<file path="config.mk">
export PLATFORM = ihp-sg13g2
export DESIGN_NAME = switch_allocator
export DESIGN_NICKNAME = d
export VERILOG_FILES = /design/src/rtl/switch_allocator.sv
export SDC_FILE = /design/constraint.sdc
export NUM_CORES = 1
export LEC_CHECK = 0
export BUFFER_PORTS_ARGS = -buffer_cell sg13g2_buf_4
export CAP_MARGIN = 30
export CORE_MARGIN = 22
export CORE_UTILIZATION = 30
export CTS_CLUSTER_DIAMETER = 80
export DETAILED_ROUTE_END_ITERATION = 8
export SYNTH_ARGS = -nofsm -noshare
export SYNTH_HDL_FRONTEND = slang
export SYNTH_SLANG_ARGS = --single-unit
</file>
<file path="constraint.sdc">
create_clock -name clk -period 2.3 [get_ports clk]
set_clock_uncertainty 0.1 [all_clocks]
set_input_delay 0.23 -clock clk [delete_from_list [all_inputs] [get_ports clk]]
set_output_delay 0.23 -clock clk [all_outputs]
set_load 0.01 [all_outputs]
</file>
<file path="src/rtl/switch_allocator.sv">
// switch_allocator: per-output round-robin path allocator holding each input->output path until the packet tail
module switch_allocator #(
   parameter int INPUTS        = 4,
   parameter int OUTPUTS       = 4,
   parameter int REQUEST_WIDTH = 32
) (
   input  logic                               clk,
   input  logic                               rst_n,
   input  logic [INPUTS-1:0]                  req_valid,
   input  logic [INPUTS*REQUEST_WIDTH-1:0]    req_port,
   input  logic [INPUTS-1:0]                  valid_in,
   input  logic [INPUTS-1:0]                  ready_in,
   input  logic [INPUTS-1:0]                  tail_in,
   output logic [OUTPUTS*REQUEST_WIDTH-1:0]   routeSelect,
   output logic [OUTPUTS-1:0]                 outputBusy,
   output logic [INPUTS-1:0]                  PortReserved,
   output logic [INPUTS-1:0]                  grant
);
   localparam int IW = INPUTS > 1 ? $clog2(INPUTS) : 1;
   typedef enum logic {IDLE, BUSY} state_t;
   state_t                   st_q  [OUTPUTS];
   state_t                   st_d  [OUTPUTS];
   logic [IW-1:0]            own_q [OUTPUTS];
   logic [IW-1:0]            own_d [OUTPUTS];
   logic [IW-1:0]            ptr_q [OUTPUTS];
   logic [IW-1:0]            ptr_d [OUTPUTS];
   logic [INPUTS-1:0]        grant_q, grant_d, hs, reserved;
   logic [REQUEST_WIDTH-1:0] field [INPUTS];
   logic [IW-1:0]            idx;
   logic                     found;
   int                       s;
   assign hs           = valid_in & ready_in & tail_in;
   assign PortReserved = reserved;
   assign grant        = grant_q;
   // outputs decoded purely from registered path state, so no input reaches an output combinationally
   always_comb begin
      reserved    = '0;
      routeSelect = '0;
      outputBusy  = '0;
      for (int o = 0; o < OUTPUTS; o++) begin
         outputBusy[o] = st_q[o] == BUSY;
         routeSelect[o*REQUEST_WIDTH +: REQUEST_WIDTH] = st_q[o] == BUSY ? REQUEST_WIDTH'(own_q[o]) : '0;
         if (st_q[o] == BUSY) reserved[own_q[o]] = 1'b1;
      end
   end
   // release busy outputs on the owner's tail handshake; idle outputs pick the first eligible input from ptr
   always_comb begin
      st_d    = st_q;
      own_d   = own_q;
      ptr_d   = ptr_q;
      grant_d = '0;
      idx     = '0;
      found   = 1'b0;
      s       = 0;
      for (int i = 0; i < INPUTS; i++) field[i] = req_port[i*REQUEST_WIDTH +: REQUEST_WIDTH];
      for (int o = 0; o < OUTPUTS; o++) begin
         if (st_q[o] == BUSY) begin
            if (hs[own_q[o]]) begin
               st_d[o]  = IDLE;
               ptr_d[o] = own_q[o] == IW'(INPUTS-1) ? '0 : own_q[o] + 1'b1;
            end
         end else begin
            found = 1'b0;
            for (int k = 0; k < INPUTS; k++) begin
               s   = int'(ptr_q[o]) + k;
               s   = s >= INPUTS ? s - INPUTS : s;
               idx = IW'(s);
               if (!found && req_valid[idx] && field[idx] == REQUEST_WIDTH'(o) && !reserved[idx]) begin
                  found       = 1'b1;
                  st_d[o]     = BUSY;
                  own_d[o]    = idx;
                  grant_d[idx] = 1'b1;
               end
            end
         end
      end
   end
   // path state registers; reset drops every path immediately
   always_ff @(posedge clk or negedge rst_n) begin
      if (!rst_n) begin
         for (int o = 0; o < OUTPUTS; o++) begin
            st_q[o]  <= IDLE;
            own_q[o] <= '0;
            ptr_q[o] <= '0;
         end
         grant_q <= '0;
      end else begin
         st_q    <= st_d;
         own_q   <= own_d;
         ptr_q   <= ptr_d;
         grant_q <= grant_d;
      end
   end
endmodule

</file>
<file path="ihp-sg13g2_excerpts/config.mk">
# From ihp-sg13g2/config.mk (excerpt)
# The design's config.mk overrides what is set with ?=.
export DONT_USE_CELLS += \
sg13g2_lgcp_1 \
sg13g2_sighold \
sg13g2_slgcp_1 \
sg13g2_dfrbp_2
export CORE_MARGIN ?= 17.5
export PLACE_DENSITY ?= 0.65
export MIN_ROUTING_LAYER    ?= Metal2
export MAX_ROUTING_LAYER    ?= Metal5
</file>
<file path="ihp-sg13g2_excerpts/tech.lef">
# From ihp-sg13g2/lef/sg13g2_tech.lef (excerpt)
LAYER Metal1
  TYPE ROUTING ;
  DIRECTION HORIZONTAL ;
  PITCH 0.42 ;
  WIDTH 0.16 ;
END Metal1
LAYER Metal2
  TYPE ROUTING ;
  DIRECTION VERTICAL ;
  PITCH 0.48 ;
  WIDTH 0.20 ;
END Metal2
LAYER Metal3
  TYPE ROUTING ;
  DIRECTION HORIZONTAL ;
  PITCH 0.42 ;
  WIDTH 0.20 ;
END Metal3
LAYER Metal4
  TYPE ROUTING ;
  DIRECTION VERTICAL ;
  PITCH 0.48 ;
  WIDTH 0.20 ;
END Metal4
LAYER Metal5
  TYPE ROUTING ;
  DIRECTION HORIZONTAL ;
  PITCH 0.42 ;
  WIDTH 0.20 ;
END Metal5
# From ihp-sg13g2/lef/sg13g2_stdcell.lef (excerpt)
SITE CoreSite
  CLASS CORE ;
  SIZE 0.48 BY 3.78 ;
END CoreSite
</file>
<file path="ihp-sg13g2_excerpts/setRC.tcl">
# From ihp-sg13g2/setRC.tcl (excerpt)
# Resistance in kohm and capacitance in pF, per um of wire. Final timing uses extracted values instead.
set_layer_rc -layer Metal2 -resistance 2.53519E-03 -capacitance 1.69121E-04
set_layer_rc -layer Metal3 -resistance 1.54329E-03 -capacitance 1.82832E-04
set_layer_rc -layer Metal4 -resistance 6.31424E-04 -capacitance 1.66454E-04
set_layer_rc -layer Metal5 -resistance 6.84051E-04 -capacitance 8.57431E-05
set_wire_rc -signal -resistance 2.07259E-03 -capacitance 1.73072E-04
set_wire_rc -clock -resistance 2.48603E-03 -capacitance 1.44812E-04
</file>
<file path="ihp-sg13g2_excerpts/cells.lib">
/* Excerpt of the cell library that the flow read, with its values unchanged. Cells: for some kinds
   of gate, the type with the most instances after synthesis of run 1. Some cells of the worst setup
   path after layout of run 1 are included. Delay tables are given for some arcs of that path, cut
   to the rows and columns near its slews and loads. The other tables are samples, cut to their
   first index points. Everything else is left out. */
/* ihp-sg13g2/lib/sg13g2_stdcell_typ_1p20V_25C.lib */
library (sg13g2_stdcell_typ_1p20V_25C) {
  delay_model : table_lookup;
  capacitive_load_unit (1,pf);
  leakage_power_unit : "1pW";
  time_unit : "1ns";
  voltage_unit : "1V";
  nom_temperature : 25;
  nom_voltage : 1.2;
  operating_conditions (sg13g2_stdcell_typ_1p20V_25C) {
    process : 1;
    temperature : 25;
    voltage : 1.2;
  }
  power_lut_template (POWER_7x7ds1) {
    variable_1 : input_transition_time;
    variable_2 : total_output_net_capacitance;
  }
  lu_table_template (TIMING_DELAY_7x7ds1) {
    variable_1 : input_net_transition;
    variable_2 : total_output_net_capacitance;
  }
  cell (sg13g2_and4_2) {
    area : 16.3296;
    pin (X) {
      direction : "output";
      function : "(A*B*C*D)";
      timing () {
        related_pin : "C";
        timing_sense : positive_unate;
        timing_type : combinational;
        cell_rise (TIMING_DELAY_7x7ds1) {
          index_1 ("0.174, 0.3294, 0.6408");
          index_2 ("0.001, 0.0468");
          values ( \
            "0.216531, 0.317117", \
            "0.254728, 0.358528", \
            "0.314731, 0.423901" \
          );
        }
      }
    }
    pin (A) {
      direction : "input";
      capacitance : 0.00237367;
      rise_capacitance : 0.00236495;
      fall_capacitance : 0.0023824;
    }
    pin (B) {
      direction : "input";
      capacitance : 0.00249258;
      rise_capacitance : 0.00253172;
      fall_capacitance : 0.00245345;
    }
    pin (C) {
      direction : "input";
      capacitance : 0.00249039;
      rise_capacitance : 0.00253879;
      fall_capacitance : 0.00244199;
    }
    pin (D) {
      direction : "input";
      capacitance : 0.0024971;
      rise_capacitance : 0.00255491;
      fall_capacitance : 0.00243929;
    }
  }
  cell (sg13g2_buf_1) {
    area : 7.2576;
    cell_leakage_power : 110.317;
    pin (X) {
      direction : "output";
      function : "A";
      internal_power () {
        related_pin : "A";
        rise_power (POWER_7x7ds1) {
          index_1 ("0.0186, 0.0966, 0.174");
          index_2 ("0.001, 0.0234");
          values ( \
            "0.00571442, 0.00612442", \
            "0.00544305, 0.00577911", \
            "0.00548104, 0.00572757" \
          );
        }
      }
    }
    pin (A) {
      direction : "input";
      capacitance : 0.00226339;
      rise_capacitance : 0.00229273;
      fall_capacitance : 0.00223405;
    }
  }
  cell (sg13g2_dfrbpq_1) {
    area : 48.9888;
    pin (Q) {
      direction : "output";
      function : "IQ";
      timing () {
        related_pin : "CLK";
        timing_sense : non_unate;
        timing_type : rising_edge;
        cell_rise (TIMING_DELAY_7x7ds1) {
          index_1 ("0.0186, 0.0966");
          index_2 ("0.039, 0.0648");
          values ( \
            "0.264872, 0.336742", \
            "0.303134, 0.374646" \
          );
        }
      }
    }
    pin (CLK) {
      direction : "input";
      capacitance : 0.00276968;
      rise_capacitance : 0.00296935;
      fall_capacitance : 0.00253673;
    }
    pin (D) {
      direction : "input";
      capacitance : 0.00141962;
      rise_capacitance : 0.00140953;
      fall_capacitance : 0.00142972;
    }
    pin (RESET_B) {
      direction : "input";
      capacitance : 0.00508666;
      rise_capacitance : 0.00509659;
      fall_capacitance : 0.00507838;
    }
    ff (IQ,IQN) {
      clear : "RESET_B'";
      clocked_on : "CLK";
      next_state : "D";
    }
  }
  cell (sg13g2_inv_4) {
    area : 10.8864;
    pin (Y) {
      direction : "output";
      function : "!(A)";
      timing () {
        related_pin : "A";
        timing_sense : negative_unate;
        timing_type : combinational;
        cell_fall (TIMING_DELAY_7x7ds1) {
          index_1 ("0.174, 0.3294, 0.6408");
          index_2 ("0.001, 0.0936");
          values ( \
            "0.0399339, 0.151627", \
            "0.0498548, 0.202455", \
            "0.0632911, 0.277363" \
          );
        }
      }
    }
    pin (A) {
      direction : "input";
      capacitance : 0.0112211;
      rise_capacitance : 0.0114223;
      fall_capacitance : 0.0110198;
    }
  }
  cell (sg13g2_nand2_1) {
    area : 7.2576;
    cell_leakage_power : 81.2456;
    pin (Y) {
      direction : "output";
      function : "!(A*B)";
    }
    pin (A) {
      direction : "input";
      capacitance : 0.00288593;
      rise_capacitance : 0.00292764;
      fall_capacitance : 0.00284422;
    }
    pin (B) {
      direction : "input";
      capacitance : 0.00297812;
      rise_capacitance : 0.00309603;
      fall_capacitance : 0.0028602;
    }
  }
  cell (sg13g2_nand4_1) {
    area : 10.8864;
    pin (Y) {
      direction : "output";
      function : "!(A*B*C*D)";
      timing () {
        related_pin : "D";
        timing_sense : negative_unate;
        timing_type : combinational;
        cell_fall (TIMING_DELAY_7x7ds1) {
          index_1 ("0.0186, 0.0966, 0.174");
          index_2 ("0.001, 0.0234, 0.039");
          values ( \
            "0.0829563, 0.26089, 0.383439", \
            "0.108794, 0.289985, 0.412895", \
            "0.1265, 0.313436, 0.436884" \
          );
        }
      }
    }
    pin (A) {
      direction : "input";
      capacitance : 0.00287103;
      rise_capacitance : 0.00290247;
      fall_capacitance : 0.00283958;
    }
    pin (B) {
      direction : "input";
      capacitance : 0.00301034;
      rise_capacitance : 0.00310698;
      fall_capacitance : 0.00291369;
    }
    pin (C) {
      direction : "input";
      capacitance : 0.00302907;
      rise_capacitance : 0.00313842;
      fall_capacitance : 0.00291972;
    }
    pin (D) {
      direction : "input";
      capacitance : 0.00299934;
      rise_capacitance : 0.00312127;
      fall_capacitance : 0.00287742;
    }
  }
  cell (sg13g2_nor2_1) {
    area : 7.2576;
    cell_leakage_power : 82.9235;
    pin (Y) {
      direction : "output";
      function : "!(A+B)";
      timing () {
        related_pin : "B";
        timing_sense : negative_unate;
        timing_type : combinational;
        cell_fall (TIMING_DELAY_7x7ds1) {
          index_1 ("0.0186, 0.0966");
          index_2 ("0.001, 0.0234");
          values ( \
            "0.0219387, 0.0737406", \
            "0.0431965, 0.119781" \
          );
        }
      }
      internal_power () {
        related_pin : "B";
        rise_power (POWER_7x7ds1) {
          index_1 ("0.0186, 0.0966, 0.174");
          index_2 ("0.001, 0.0234, 0.039");
          values ( \
            "0.00214703, 0.00254861, 0.00255102", \
            "0.00206685, 0.00230515, 0.00233929", \
            "0.00221496, 0.00228389, 0.00230219" \
          );
        }
      }
    }
    pin (A) {
      direction : "input";
      capacitance : 0.00304068;
      rise_capacitance : 0.00301218;
      fall_capacitance : 0.00306918;
    }
    pin (B) {
      direction : "input";
      capacitance : 0.00291906;
      rise_capacitance : 0.00299277;
      fall_capacitance : 0.00284534;
    }
  }
  cell (sg13g2_o21ai_1) {
    area : 9.072;
    cell_leakage_power : 126.64;
    pin (Y) {
      direction : "output";
      function : "!((A1+A2)*B1)";
      timing () {
        related_pin : "A2";
        timing_sense : negative_unate;
        timing_type : combinational;
        cell_rise (TIMING_DELAY_7x7ds1) {
          index_1 ("0.0186, 0.0966, 0.174");
          index_2 ("0.001, 0.0234, 0.039");
          values ( \
            "0.0584838, 0.216364, 0.323736", \
            "0.0878974, 0.251992, 0.359716", \
            "0.108542, 0.286795, 0.394957" \
          );
        }
      }
    }
    pin (A1) {
      direction : "input";
      capacitance : 0.00337155;
      rise_capacitance : 0.00346418;
      fall_capacitance : 0.00327892;
    }
    pin (A2) {
      direction : "input";
      capacitance : 0.0033406;
      rise_capacitance : 0.00352754;
      fall_capacitance : 0.00315366;
    }
    pin (B1) {
      direction : "input";
      capacitance : 0.00320963;
      rise_capacitance : 0.00329962;
      fall_capacitance : 0.00311964;
    }
  }
  cell (sg13g2_or2_1) {
    area : 9.072;
    pin (X) {
      direction : "output";
      function : "(A+B)";
      timing () {
        related_pin : "A";
        timing_sense : positive_unate;
        timing_type : combinational;
        cell_rise (TIMING_DELAY_7x7ds1) {
          index_1 ("0.0966, 0.174, 0.3294");
          index_2 ("0.001, 0.0234");
          values ( \
            "0.0935304, 0.160028", \
            "0.117497, 0.184864", \
            "0.152188, 0.221451" \
          );
        }
      }
    }
    pin (A) {
      direction : "input";
      capacitance : 0.00246875;
      rise_capacitance : 0.0024593;
      fall_capacitance : 0.00247819;
    }
    pin (B) {
      direction : "input";
      capacitance : 0.00229712;
      rise_capacitance : 0.00234896;
      fall_capacitance : 0.00224527;
    }
  }
}
</file>
After elaboration in Yosys (flattened, before gate mapping)
Cells that the tools add are included.
{"block": "totals", "regBits": 24}
{"block": "classes", "reduce_logical": 108, "n_bitwise": 40, "mux": 280, "addsub": 32, "magnitude_cmp": 72, "n_eq_ne": 16}
{"cell": "$bmux W32 S2", "count": 16}
{"cell": "$mux W32", "count": 32}
{"cell": "$eq A32 B2 Y1 const B", "count": 8}
{"cell": "$mux W4", "count": 36}
{"cell": "$eq A32 B1 Y1 const B", "count": 4}
{"cell": "$logic_not A32 Y1", "count": 4}
{"cell": "$mux W1", "count": 100}
{"cell": "$ge A3 B3 Y1 const B", "count": 28}
{"cell": "$mux W2", "count": 40}
{"cell": "$bmux W1 S2", "count": 36}
{"cell": "$or A4 B4 Y4", "count": 18}
{"cell": "$logic_and A1 B1 Y1", "count": 64}
{"cell": "$lt A2 B3 Y1 const B", "count": 20}
{"cell": "$not A2 Y3", "count": 16}
{"cell": "$demux W1 S2", "count": 20}
{"cell": "$ge A2 B1 Y1 const B", "count": 20}
{"cell": "$sub A2 B1 Y2 const B", "count": 16}
{"cell": "$logic_not A1 Y1", "count": 28}
{"cell": "$add A2 B2 Y3 const B", "count": 8}
{"cell": "$reduce_and A2 Y1", "count": 8}
{"cell": "$reduce_bool A4 Y1", "count": 4}
{"cell": "$add A2 B1 Y3 const B", "count": 4}
{"cell": "$ge A2 B3 Y1 const B", "count": 4}
{"cell": "$add A2 B1 Y2 const B", "count": 4}
{"cell": "3 further kinds", "count": 10}

Logic depth before layout (Yosys ltp)
Gate-level depths: netlist of run 1.
{"block": "depth", "word_depth": 71, "mapped_depth": 13}

Least setup slack after synthesis of run 1
Ideal clock, no wire load.
{"block": "synth_path", "path_type": "input to register", "start": "in req_port[21]", "end": "reg own_q[5] (netlist bit)", "path_buffers": 1, "cell_stages": 10, "arrival_time_ps": 1571, "setup_time_ps": 122, "slack_ps": 507, "path_cell_list": "or4_1 buf_2 nor3_2 a22oi_1 or4_1 a221oi_1 or4_1 nand4_1 xnor2_1 mux2_1"}
{"block": "synth_between", "elab_chain_len": 26}
{"element": "from (decl)", "line_no": "10", "text": "input logic [INPUTS*REQUEST_WIDTH-1:0] req_port,"}
{"element": "$bmux W32 S2", "line_no": "68", "text": "if (!found && req_valid[idx] && field[idx] == REQUEST_WIDTH'(o) && !reserved[idx]) begin"}
{"element": "$mux W32 (implied by the code) (2 in series)", "line_no": "68"}
{"element": "$eq A32 B1 Y1", "line_no": "68"}
{"element": "$logic_and A1 B1 Y1 (2 in series)", "line_no": "68"}
{"element": "$mux W1", "line_no": "68"}
{"element": "$mux W1", "line_no": "57", "text": "if (st_q[o] == BUSY) begin"}
{"element": "$logic_not A1 Y1", "line_no": "68"}
{"element": "$logic_and A1 B1 Y1 (3 in series)", "line_no": "68"}
{"element": "[2 not listed]"}
{"element": "$logic_not A1 Y1", "line_no": "68"}
{"element": "$logic_and A1 B1 Y1 (3 in series)", "line_no": "68"}
{"element": "$mux W1", "line_no": "68"}
{"element": "$mux W1", "line_no": "57"}
{"element": "$logic_not A1 Y1", "line_no": "68"}
{"element": "$logic_and A1 B1 Y1 (3 in series)", "line_no": "68"}
{"element": "$reduce_bool A4 Y1 (no line)"}
{"element": "$reduce_and A2 Y1 (no line)"}
{"element": "to (signal assigned)", "line_no": "89", "text": "own_q <= own_d;"}
{"element": "to (decl)", "line_no": "23", "text": "logic [IW-1:0] own_q [OUTPUTS];"}
Parallel ways exist; a longest one is shown, timed or not. The select of a mux whose other input is x is not followed.
A chain may end at the register's enable or synchronous reset.

Final worst setup path of run 1
{"block": "layout_path", "start": "reg own_q[1] (netlist bit)", "end": "reg grant_q[3], in the netlist grant[3]"}
{"block": "layout_between", "elab_chain_len": 66}
{"element": "$lt A2 B3 Y1 (implied by the code) / $ge A2 B1 Y1 (equally long branches)", "line_no": "43", "text": "if (st_q[o] == BUSY) reserved[own_q[o]] = 1'b1;"}
{"element": "$logic_and A1 B1 Y1 (implied by the code)", "line_no": "43"}
{"element": "$mux W1 (implied by the code)", "line_no": "43"}
{"element": "$demux W1 S2 (*)", "line_no": "43"}
{"element": "$or A4 B4 Y4 (no line) (*)"}
{"element": "$mux W4 (*)", "line_no": "43"}
{"element": "$bmux W1 S2", "line_no": "68"}
{"element": "$mux W1 (implied by the code)", "line_no": "68"}
{"element": "[51 not listed]"}
{"element": "$mux W4", "line_no": "57"}
{"element": "$or A4 B4 Y4 (no line)"}
{"element": "$mux W4", "line_no": "68"}
{"element": "$mux W4", "line_no": "57"}
{"element": "$or A4 B4 Y4 (no line)"}
{"element": "$mux W4", "line_no": "68"}
{"element": "$mux W4 (*)", "line_no": "57"}
{"element": "via grant_d[3]", "line_no": "27", "text": "logic [INPUTS-1:0] grant_q, grant_d, hs, reserved;"}
{"element": "to (signal assigned)", "line_no": "91", "text": "grant_q <= grant_d;"}
{"element": "to (decl)", "line_no": "27"}
Mark *: on every way through the listed nets, which the timed path passes. The rest lies on a longest branch. The select of a mux whose other input is x is not followed.

Use of the excerpt's cells after synthesis of run 1
{"lib_cell": "buf_1", "count": 145, "total_area_um2": 1052.4}
{"lib_cell": "nor2_1", "count": 68, "total_area_um2": 493.5}
{"lib_cell": "o21ai_1", "count": 48, "total_area_um2": 435.5}
{"lib_cell": "nand2_1", "count": 47, "total_area_um2": 341.1}
{"lib_cell": "nand4_1", "count": 31, "total_area_um2": 337.5}
{"lib_cell": "dfrbpq_1", "count": 24, "total_area_um2": 1175.7}
{"lib_cell": "or2_1", "count": 14, "total_area_um2": 127.0}
{"lib_cell": "inv_4", "count": 1, "total_area_um2": 10.9}
{"lib_cell": "types not in the excerpt (31)", "count": 419, "total_area_um2": 4798.2}
{"lib_cell": "all cells", "count": 797, "total_area_um2": 8771.7}

Slew, load and delay along the final worst setup path of run 1
Extracted parasitics: loads include the wires, and delays are computed at the effective capacitance, not at the whole load.
{"block": "layout_path_start", "path_type": "register to register", "launch_clk_at_ns": 0.1420}
{"lib_cell": "dfrbpq_1", "pins": "CLK -> Q", "edge_in_out": "rise -> rise", "wire_delay_in_ns": 0.0000, "input_slew_ns": 0.0278, "load_cap_pF": 0.0410, "arc_delay_ns": 0.2745}
{"lib_cell": "nand3b_1", "pins": "A_N -> Y", "edge_in_out": "rise -> rise", "wire_delay_in_ns": 0.0008, "input_slew_ns": 0.1713, "load_cap_pF": 0.0054, "arc_delay_ns": 0.1217}
{"lib_cell": "and4_1", "pins": "B -> X", "edge_in_out": "rise -> rise", "wire_delay_in_ns": 0.0000, "input_slew_ns": 0.0624, "load_cap_pF": 0.0451, "arc_delay_ns": 0.2887}
{"lib_cell": "inv_4", "pins": "A -> Y", "edge_in_out": "rise -> fall", "wire_delay_in_ns": 0.0023, "input_slew_ns": 0.1961, "load_cap_pF": 0.0483, "arc_delay_ns": 0.1004}
{"lib_cell": "nor3_2", "pins": "A -> Y", "edge_in_out": "fall -> rise", "wire_delay_in_ns": 0.0006, "input_slew_ns": 0.0779, "load_cap_pF": 0.0243, "arc_delay_ns": 0.1939}
{"lib_cell": "and4_2", "pins": "C -> X", "edge_in_out": "rise -> rise", "wire_delay_in_ns": 0.0002, "input_slew_ns": 0.1961, "load_cap_pF": 0.0305, "arc_delay_ns": 0.2867}
{"lib_cell": "or2_1", "pins": "A -> X", "edge_in_out": "rise -> rise", "wire_delay_in_ns": 0.0007, "input_slew_ns": 0.0969, "load_cap_pF": 0.0132, "arc_delay_ns": 0.1298}
{"lib_cell": "nor2_1", "pins": "B -> Y", "edge_in_out": "rise -> fall", "wire_delay_in_ns": 0.0001, "input_slew_ns": 0.0664, "load_cap_pF": 0.0131, "arc_delay_ns": 0.0710}
{"lib_cell": "o21ai_1", "pins": "A2 -> Y", "edge_in_out": "fall -> rise", "wire_delay_in_ns": 0.0002, "input_slew_ns": 0.0553, "load_cap_pF": 0.0037, "arc_delay_ns": 0.0919}
{"lib_cell": "a21o_1", "pins": "A1 -> X", "edge_in_out": "rise -> rise", "wire_delay_in_ns": 0.0000, "input_slew_ns": 0.0774, "load_cap_pF": 0.0215, "arc_delay_ns": 0.1723}
{"lib_cell": "nand4_1", "pins": "D -> Y", "edge_in_out": "rise -> fall", "wire_delay_in_ns": 0.0006, "input_slew_ns": 0.0993, "load_cap_pF": 0.0050, "arc_delay_ns": 0.1414}
{"block": "layout_path_end", "arrival_time_ns": 2.0199, "required_time_ns": 2.2035, "slack_ns": 0.1836}

==> results.yml, run 1 <==
outcome:
  status: "completed"
clock_network:
  cts_root_buf: "buf_8"
  htreeDepth: 2
  clock_latency_ps: 140
  cts_max_path_buffers: 2
  cts.reportedPaths.clkPinSlew_ps: 30
  cts_buffers: 5
  tritoncts: "done"
  clock_sinks: 24
place:
  io_buffers: 165
  dp_hpwl_mm: 27.96
  gp_congestion: 0.6206
hold_path:
  hp-class: "in2async"
route:
  routed_wl_mm: 31.53
  wl_metal3_mm: 14.10
  wl_metal2_mm: 15.91
  firstDrtPassIters: 5
  initialDrtViolationCount: 565
  drcViolationCount: 0
  avgViaCountPerCell: 6.162
  top_layer: "Metal5"
  vias: 6014
  dr_wl_metal4_mm: 1.483
  postRouteAntennaNets: 0
  wl_per_cell_um: 32.30
synth:
  netlist.area_leader.share_pct: 13.40
  synth_seq_cells: 24
  yosysMostFrequentCell: "buf_1"
  ys.flop_type: "dfrbpq_1"
  synth_area_leaders: "dfrbpq_1, buf_1, nor2_1"
  synth_largest_area_cell: "dfrbpq_1"
  ys_warn_count: 1
  synth_area_per_cell_um2: 11.01
  netlist_area_um2: 8773
  seq_area_frac_synth_pct: 13.40
  syn_inst: 797
  yosys-top-cells-count: "buf_1, nor2_1, o21ai_1"
  ys_types: 39
critical_path:
  path_delay_family: "simple AND/OR/NAND/NOR gates"
  cpPeakStageDelay_ps: 290
  crit_buf_inv: 1
  cp_max_fo: 8
  critPathCaptureType: "flip-flop"
  crit_arrival_ps: 2020
  crit_slowest_cell: "and4_1"
  start_kind: "flip-flop"
  path_cells: "nand3b_1, and4_1, inv_4, nor3_2, and4_2, or2_1, nor2_1, o21ai_1, a21o_1, nand4_1"
  crit_type: "reg2reg"
  worstPathRequired_ps: 2200
timing:
  final-hold-violation-count: 0
  tightest_slew_ps: 342.0
  fmax_mhz: 472.5
  setup_viol: 0
  finalSetupTns_ps: 0
  period_share_pct: 92.02
  slew_headroom_pct: 86.36
  drv_slew: 0
  period_needed_ps: 2116
  rsz0062_at_grt: "no"
  drv_fanout: 0
grt:
  grt_antenna_before_repair: 0
  grt_overflow: 0
  grt_first_pass_wirelength_mm: 45.48
  grt_pass1_vias: 6149
  grt_max_degree: 9
  grt_usage_pct: 8.868
layout:
  fillers: 1976
  drive_gt1_share_pct: 20.80
  antenna_cells: 0
  nNetsFinal: 1124
  area_growth_pct: 28.02
job:
  maxCapViolCount: 0
pwr:
  ir_drop_mv: 4.748
  p_per_area_nw_per_um2: 97.80
  power_w: 0.001098
  p_leak_nw: 1152
floorplan:
  die_height_um: 215.0
  placementRows: 45
  io-pin-count: 286
  initial_utilization_pct: 30.18
  core_um2: 29070
  design.die.area_um2: 46230
  die_w_um: 215.0
  taps: 0
==> placed cells by master, fill, tap and decap left out, types with 6 or more instances in the layout <==
master    Yosys  layout
a21oi_1      30      30
a221oi_1      8       8
or4_1        32      32
nand2_1      47      47
and2_1       24      24
a22oi_1      24      24
o21ai_1      48      48
or2_1        14      14
and4_1       14      12
nand3_1      30      30
tielo         1     120
nand4_1      31      31
nor2b_1      12      12
nor2_1       68      68
dfrbpq_1     24      23
nor3_2        6       6
buf_4        10     165
nor3_1       41      41
a21o_1       15      15
nand2b_1     11      11
inv_1        29      29
mux2_1       13      13
nand3b_1     12      12
and3_1       13      13
nor4_2        7       7
or3_1        14      14
nor4_1       33      33
buf_1       145      58
==> where the power goes <==
group / internal [W] / switching (W) / total, W
Combinational: 0.000140 / 0.000138 / 0.000278
Sequential: 0.000554 / 0.00000145 / 0.000556
Clock: 0.000160 / 0.000103 / 0.000264
==> cell families after synthesis <==
kind of cell              count (synthesis)  synth area share, %
AOI/OAI and AO/OA                       128                15.03
xor gates and xnor gates                  7                1.158
buffers and inverters                   206                18.02
DFF                                      24                13.40
muxes                                    17                4.427
other                                     1              0.08274
and+or+nand+nor                         414                47.88
==> state kept, by name, indices dropped and copies added, names as in the netlist <==
signal and flops:
own_q 8, ptr_q 8, outputBusy 4, grant 4
==> layout make-up <==
cell class	count	area [um2]	share of cell area, %
repair buffers	228	2861	25.48
multi-input cells	566	6013	53.54
tie cells	120	870.9	7.754
clock buffers	5	117.9	1.050
flip-flops and latches	24	1178	10.48
inverters	33	190.5	1.696
==> per-layer routing <==
metal / vias to the layer above / global-route usage, %
Metal1: 3001 / -
Metal4: 2 / 0.1858
Metal3: 231 / 14.14
Metal5: - / 0
Metal2: 2780 / 22.07
==> what timing repair did <==
action / 4_1_cts / 5_1_grt
endpoints found under the setup margin: 0 / 1
setup buffers: 0 / 0
resized for setup: 0 / 3
hold buffers: 0 / 0
==> stage by stage <==
| step | hold WS [ps] | setup slack (ps) | cells | instance area [um2] | utilization [%] |
|---|---|---|---|---|---|
| floorplan | 227.0 | 506.9 | 916 | 9636 | - |
| global placement | 252.1 | 151.0 | 971 | 11110 | 38.21 |
| detailed placement | 254.7 | 132.1 | 971 | 11110 | 38.21 |
| CTS | 191.6 | 125.2 | 976 | 11230 | 38.62 |
| global route | 191.1 | 14.50 | 976 | 11230 | 38.64 |
| finish | 199.9 | 183.6 | 976 | 11230 | 38.64 |
==> final timing paths <==
kind | depth (start not counted) | to | slack, ps | from
hold / removal | 1 | ptr_q[3]$_DFFE_PN0P_ | 200 | rst_n
min in group clk | 2 | ptr_q[1]$_DFFE_PN0P_ | 260 | ptr_q[1]$_DFFE_PN0P_
setup reg to reg | 10 | grant[3]$_DFF_PN0_ | 180 | own_q[1]$_DFFE_PN0P_
hold reg to reg | 2 | ptr_q[1]$_DFFE_PN0P_ | 260 | ptr_q[1]$_DFFE_PN0P_
max in group asynchronous | 3 | ptr_q[5]$_DFFE_PN0P_ | 1350 | rst_n
setup / recovery | 10 | grant[3]$_DFF_PN0_ | 180 | own_q[1]$_DFFE_PN0P_
Note: power is estimated with default switching activity, not from simulation.
==> run 2: changes to the inputs <==
--- a/config.mk
+++ b/config.mk
@@ -11,6 +11,7 @@
 export CORE_UTILIZATION = 30
 export CTS_CLUSTER_DIAMETER = 80
 export DETAILED_ROUTE_END_ITERATION = 8
+export MAX_ROUTING_LAYER = Metal4
 export SYNTH_ARGS = -nofsm -noshare
 export SYNTH_HDL_FRONTEND = slang
 export SYNTH_SLANG_ARGS = --single-unit
==> constraint.sdc (replaced) <==
create_clock -name clk -period 2.7 [get_ports clk]
set_clock_uncertainty 0.1 [all_clocks]
set_input_delay 0.27 -clock clk [delete_from_list [all_inputs] [get_ports clk]]
set_output_delay 0.27 -clock clk [all_outputs]
set_load 0.01 [all_outputs]
==> results.yml, run 2 (same netlist as run 1, synthesis figures left out) <==
place:
  gp_congestion: 0.7835
  place_area_um2: 10980
  placed_cells: 955
  io_buffers: 165
  dp_hpwl_mm: 28.14
clock_network:
  cts_setup_buffers: 0
  clock_latency_ps: 140
  cts_root_buf: "buf_8"
  hold_buffers: 0
  tritoncts: "done"
  htreeDepth: 2
  clock_sinks: 24
  cts_max_path_buffers: 2
  cts.reportedPaths.clkPinSlew_ps: 30
  cts_buffers: 5
  cts.repair.resized: 0
layout:
  final_common_cell: "buf_4"
  final_area_um2: 11100
  area_growth_pct: 26.56
  finalNonFillerCells: 960
  largestRegisters: "own_q (8), ptr_q (8)"
  nNetsFinal: 1108
  fillers: 1947
  final_cell_mix: "buf_4, tielo, nor2_1, o21ai_1, nand2_1"
  fin_util_pct: 38.20
  antenna_cells: 0
  drive_gt1_share_pct: 20.42
grt:
  grt_max_degree: 9
  grt_first_pass_wirelength_mm: 45.45
  grt_overflow: 0
  grt_pass1_vias: 6055
  grt_antenna_before_repair: 0
  grt_usage_pct: 12.28
timing:
  setup_viol: 0
  period_share_pct: 84.02
  slew_headroom_pct: 80.30
  final-hold-violation-count: 0
  drv_fanout: 0
  finalSetupTns_ps: 0
  rsz0062_at_grt: "no"
  fmax_mhz: 440.8
  drv_slew: 0
  period_needed_ps: 2268
  tightest_slew_ps: 494.1
floorplan:
  core_um2: 29070
  initial_utilization_pct: 30.18
  taps: 0
  placementRows: 45
  io-pin-count: 286
  die_height_um: 215.0
  design.die.area_um2: 46230
  die_w_um: 215.0
pwr:
  ir_drop_mv: 1.228
  p_per_area_nw_per_um2: 84.67
  p_leak_nw: 1166
critical_path:
  start_kind: "flip-flop"
  crit_type: "reg2reg"
  crit_arrival_ps: 2200
  cp_max_fo: 8
  worstPathRequired_ps: 2630
  critPathCaptureType: "flip-flop"
hold_path:
  hp-class: "in2async"
route:
  initialDrtViolationCount: 450
  avgViaCountPerCell: 6.397
  drcViolationCount: 0
  vias: 6141
  wl_per_cell_um: 33.12
  firstDrtPassIters: 4
  routed_wl_mm: 31.80
  postRouteAntennaNets: 0
job:
  maxCapViolCount: 0
outcome:
  status: "completed"
## run 2: changes by cell type in the layout (fill, tap and decap cells not counted)
cell      change
and4_1        +2
and4_2        -2
buf_1        -12
buf_2         -4
dfrbpq_1      +1
dfrbpq_2      -1
## run 2: where the power goes
| part | internal, W | switching, W |
|---|---|---|
| clock network | 0.000137 | 0.0000920 |
| logic | 0.000118 | 0.000119 |
| registers | 0.000472 | 0.00000125 |
| total | 0.000726 | 0.000212 |
## run 2: final timing paths
check	from	endpoint	slack [ps]	cells past startpoint
min in group clk	ptr_q[1]$_DFFE_PN0P_	ptr_q[1]$_DFFE_PN0P_	270	2
hold / removal	rst_n	grant[1]$_DFF_PN0_	230	1
setup reg to reg	outputBusy[0]$_DFF_PN0_	grant[2]$_DFF_PN0_	430	10
setup / recovery	outputBusy[0]$_DFF_PN0_	grant[2]$_DFF_PN0_	430	10
max in group asynchronous	rst_n	outputBusy[1]$_DFF_PN0_	1810	3
hold reg to reg	ptr_q[1]$_DFFE_PN0P_	ptr_q[1]$_DFFE_PN0P_	270	2
## run 2: final cells by class
type                    count  area [um2]  area share (%)
multi-input cells         566        6009           54.13
repair buffers            212        2738           24.66
flip-flops and latches     24        1176           10.59
tie cells                 120       870.9           7.844
inverters                  33       190.5           1.716
clock buffers               5       117.9           1.062
## run 2: metal layers
| metal | routed length, um | track usage, % | up-vias |
|---|---|---|---|
| Metal1 | - | - | 2985 |
| Metal2 | 16040 | 22.17 | 2863 |
| Metal3 | 14010 | 13.77 | 293 |
| Metal4 | 1748 | 0.4791 | 0 |
| Metal5 | 0 | - | - |
## run 2: worst max-delay path, stage by stage (launching register included)
cell and delay (ps):
dfrbpq_1 230, buf_1 160, a22oi_1 240, buf_1 140, nand3_1 260, o21ai_1 240
a22oi_1 210, nor2_1 100, mux2_1 180, a21oi_1 160, or4_1 140
## run 2: stage by stage
step	hold WS, ps	total power, W	worst slack (ps)
2_1_floorplan	254.9	0.0005830	866.9
3_3_place_gp	249.8	0.0006982	374.8
3_5_place_dp	251.0	0.0006997	378.3
4_1_cts	227.1	0.0009268	476.0
5_1_grt	227.8	0.0009736	262.1
6_report	231.4	0.0009400	431.6
==> run 3: changes to the inputs <==
==> constraint.sdc (replaced) <==
create_clock -name clk -period 1.9 [get_ports clk]
set_clock_uncertainty 0.1 [all_clocks]
set_input_delay 0.19 -clock clk [delete_from_list [all_inputs] [get_ports clk]]
set_output_delay 0.19 -clock clk [all_outputs]
set_load 0.01 [all_outputs]
==> results.yml, run 3 (same netlist as run 1, synthesis figures left out) <==
timing:
  drv_fanout: 0
  tightest_slew_ps: 278.8
  final-hold-violation-count: 0
  setup_viol: 0
  period_needed_ps: 1875
  slew_headroom_pct: 88.88
  layout_setup_ws_ps: 24.53
  whs_ps: 166.7
  finalSetupTns_ps: 0
  fmax_mhz: 533.2
  period_share_pct: 98.71
  drv_slew: 0
  rsz0062_at_grt: "yes"
layout:
  final_cell_mix: "buf_1, buf_4, tielo, nor2_1, o21ai_1"
  antenna_cells: 0
  largestRegisters: "own_q (8), ptr_q (8)"
  final_area_um2: 12850
  final_common_cell: "buf_1"
  drive_gt1_share_pct: 24.23
  nNetsFinal: 1291
  finalNonFillerCells: 1143
  area_growth_pct: 46.45
route:
  vias: 6578
  drcViolationCount: 0
  avgViaCountPerCell: 5.755
  initialDrtViolationCount: 410
  routed_wl_mm: 32.76
  firstDrtPassIters: 5
  postRouteAntennaNets: 0
  wl_per_cell_um: 28.66
critical_path:
  path_delay_family: "compound AO/OA/AOI/OAI gates"
  path_cells: "buf_2, nor2b_2, a22oi_1, buf_8, nand3_1, buf_2, o21ai_1, a22oi_1, buf_2, o21ai_1, o21ai_1, a21o_1, nand4_1"
  cpPeakStageDelay_ps: 200
  crit_type: "reg2reg"
  rrSetupSlack_ps: 20
  crit_arrival_ps: 1790
  critPathCaptureType: "flip-flop"
  start_kind: "flip-flop"
  cp_max_fo: 7
  worstPathRequired_ps: 1820
  crit_buf_inv: 4
  crit_slowest_cell: "dfrbpq_2"
floorplan:
  taps: 0
  placementRows: 45
  die_w_um: 215.0
  io-pin-count: 286
  core_um2: 29070
  design.die.area_um2: 46230
  die_height_um: 215.0
  initial_utilization_pct: 30.18
clock_network:
  htreeDepth: 2
  cts_root_buf: "buf_8"
  cts_buffers: 5
  clock_sinks: 24
  cts_max_path_buffers: 2
  clock_latency_ps: 140
  cts.reportedPaths.clkPinSlew_ps: 30
  tritoncts: "done"
pwr:
  seqPwrFrac_pct: 49.9
  p_leak_nw: 1077
  p_int_w: 0.001046
  p_per_area_nw_per_um2: 105.1
  clockPowerShare_pct: 23.9
  ir_drop_mv: 2.743
  switching_power_w: 0.0003036
  comb_power_share_pct: 26.2
  sw_frac_of_total_pct: 22.48
place:
  place_area_um2: 12310
  dp_hpwl_mm: 28.94
  preCtsSetupSlack_ps: -146.4
  placed_cells: 1111
  io_buffers: 165
  gp_congestion: 0.7820
job:
  maxCapViolCount: 0
grt:
  grt_overflow: 0
  grt_max_degree: 9
  grt_usage_pct: 12.62
  grt_first_pass_wirelength_mm: 47.31
  grt_antenna_before_repair: 0
  grt_pass1_vias: 6626
hold_path:
  hp-class: "in2async"
outcome:
  status: "completed"
-- run 3: changes by cell type in the layout (fill, tap and decap cells not counted), sizes merged --
cell / change
buf: +183
-- run 3: what timing repair did --
item | in CTS | in global routing
pin swaps | 0 | 49
resized for setup | 1 | 49
endpoints found under the setup margin | 1 | 13
hold buffers | 0 | 0
setup buffers | 0 | 27
-- run 3: worst reg2reg max path: stages, from the launching register on --
cell and delay [ps]:
dfrbpq_2 200, buf_2 80, nor2b_2 80, a22oi_1 140, buf_8 130, nand3_1 160
buf_2 130, o21ai_1 120, a22oi_1 150, buf_2 120, o21ai_1 90, o21ai_1 80
a21o_1 140, nand4_1 50
-- run 3: stage by stage --
step	power, W	utilization (%)
2_1_floorplan	0.0008284	-
3_3_place_gp	0.001005	42.33
3_5_place_dp	0.001008	42.33
4_1_cts	0.001333	42.75
5_1_grt	0.001406	44.20
6_report	0.001351	44.20
-- run 3: final timing paths --
kind,cells after the start,end,from
worst max-delay path,13,grant[3]$_DFF_PN0_,outputBusy[1]$_DFF_PN0_
worst min-delay path,1,ptr_q[0]$_DFFE_PN0P_,rst_n
worst max register to register,13,grant[3]$_DFF_PN0_,outputBusy[1]$_DFF_PN0_
worst min register to register,2,ptr_q[1]$_DFFE_PN0P_,ptr_q[1]$_DFFE_PN0P_
max in group asynchronous,2,own_q[5]$_DFFE_PN0P_,rst_n
min in group clk,2,ptr_q[1]$_DFFE_PN0P_,ptr_q[1]$_DFFE_PN0P_
-- run 3: area by class of cell --
class	instances	area [um2]
multi-input combinational	566	6145
tie	120	870.9
sequential	24	1192
fill	1896	16220
clock buffer	5	117.9
inverter	33	192.3
timing repair buffer	395	4329
-- run 3: power by group through the flow --
stage	combinational (W)	clock, W	sequential (W)
2_1_floorplan	0.000151	0	0.000677
3_3_place_gp	0.000327	0	0.000679
3_5_place_dp	0.000329	0	0.000678
4_1_cts	0.000330	0.000330	0.000672
5_1_grt	0.000384	0.000349	0.000673
6_report	0.000354	0.000323	0.000673
-- run 3: routing by layer --
| metal | track usage [%] | vias up | wire length [um] |
|---|---|---|---|
| Metal1 | - | 3348 | - |
| Metal2 | 22.52 | 3032 | 17000 |
| Metal3 | 14.59 | 198 | 14540 |
| Metal4 | 0.1564 | 0 | 1223 |
| Metal5 | - | - | 0 |
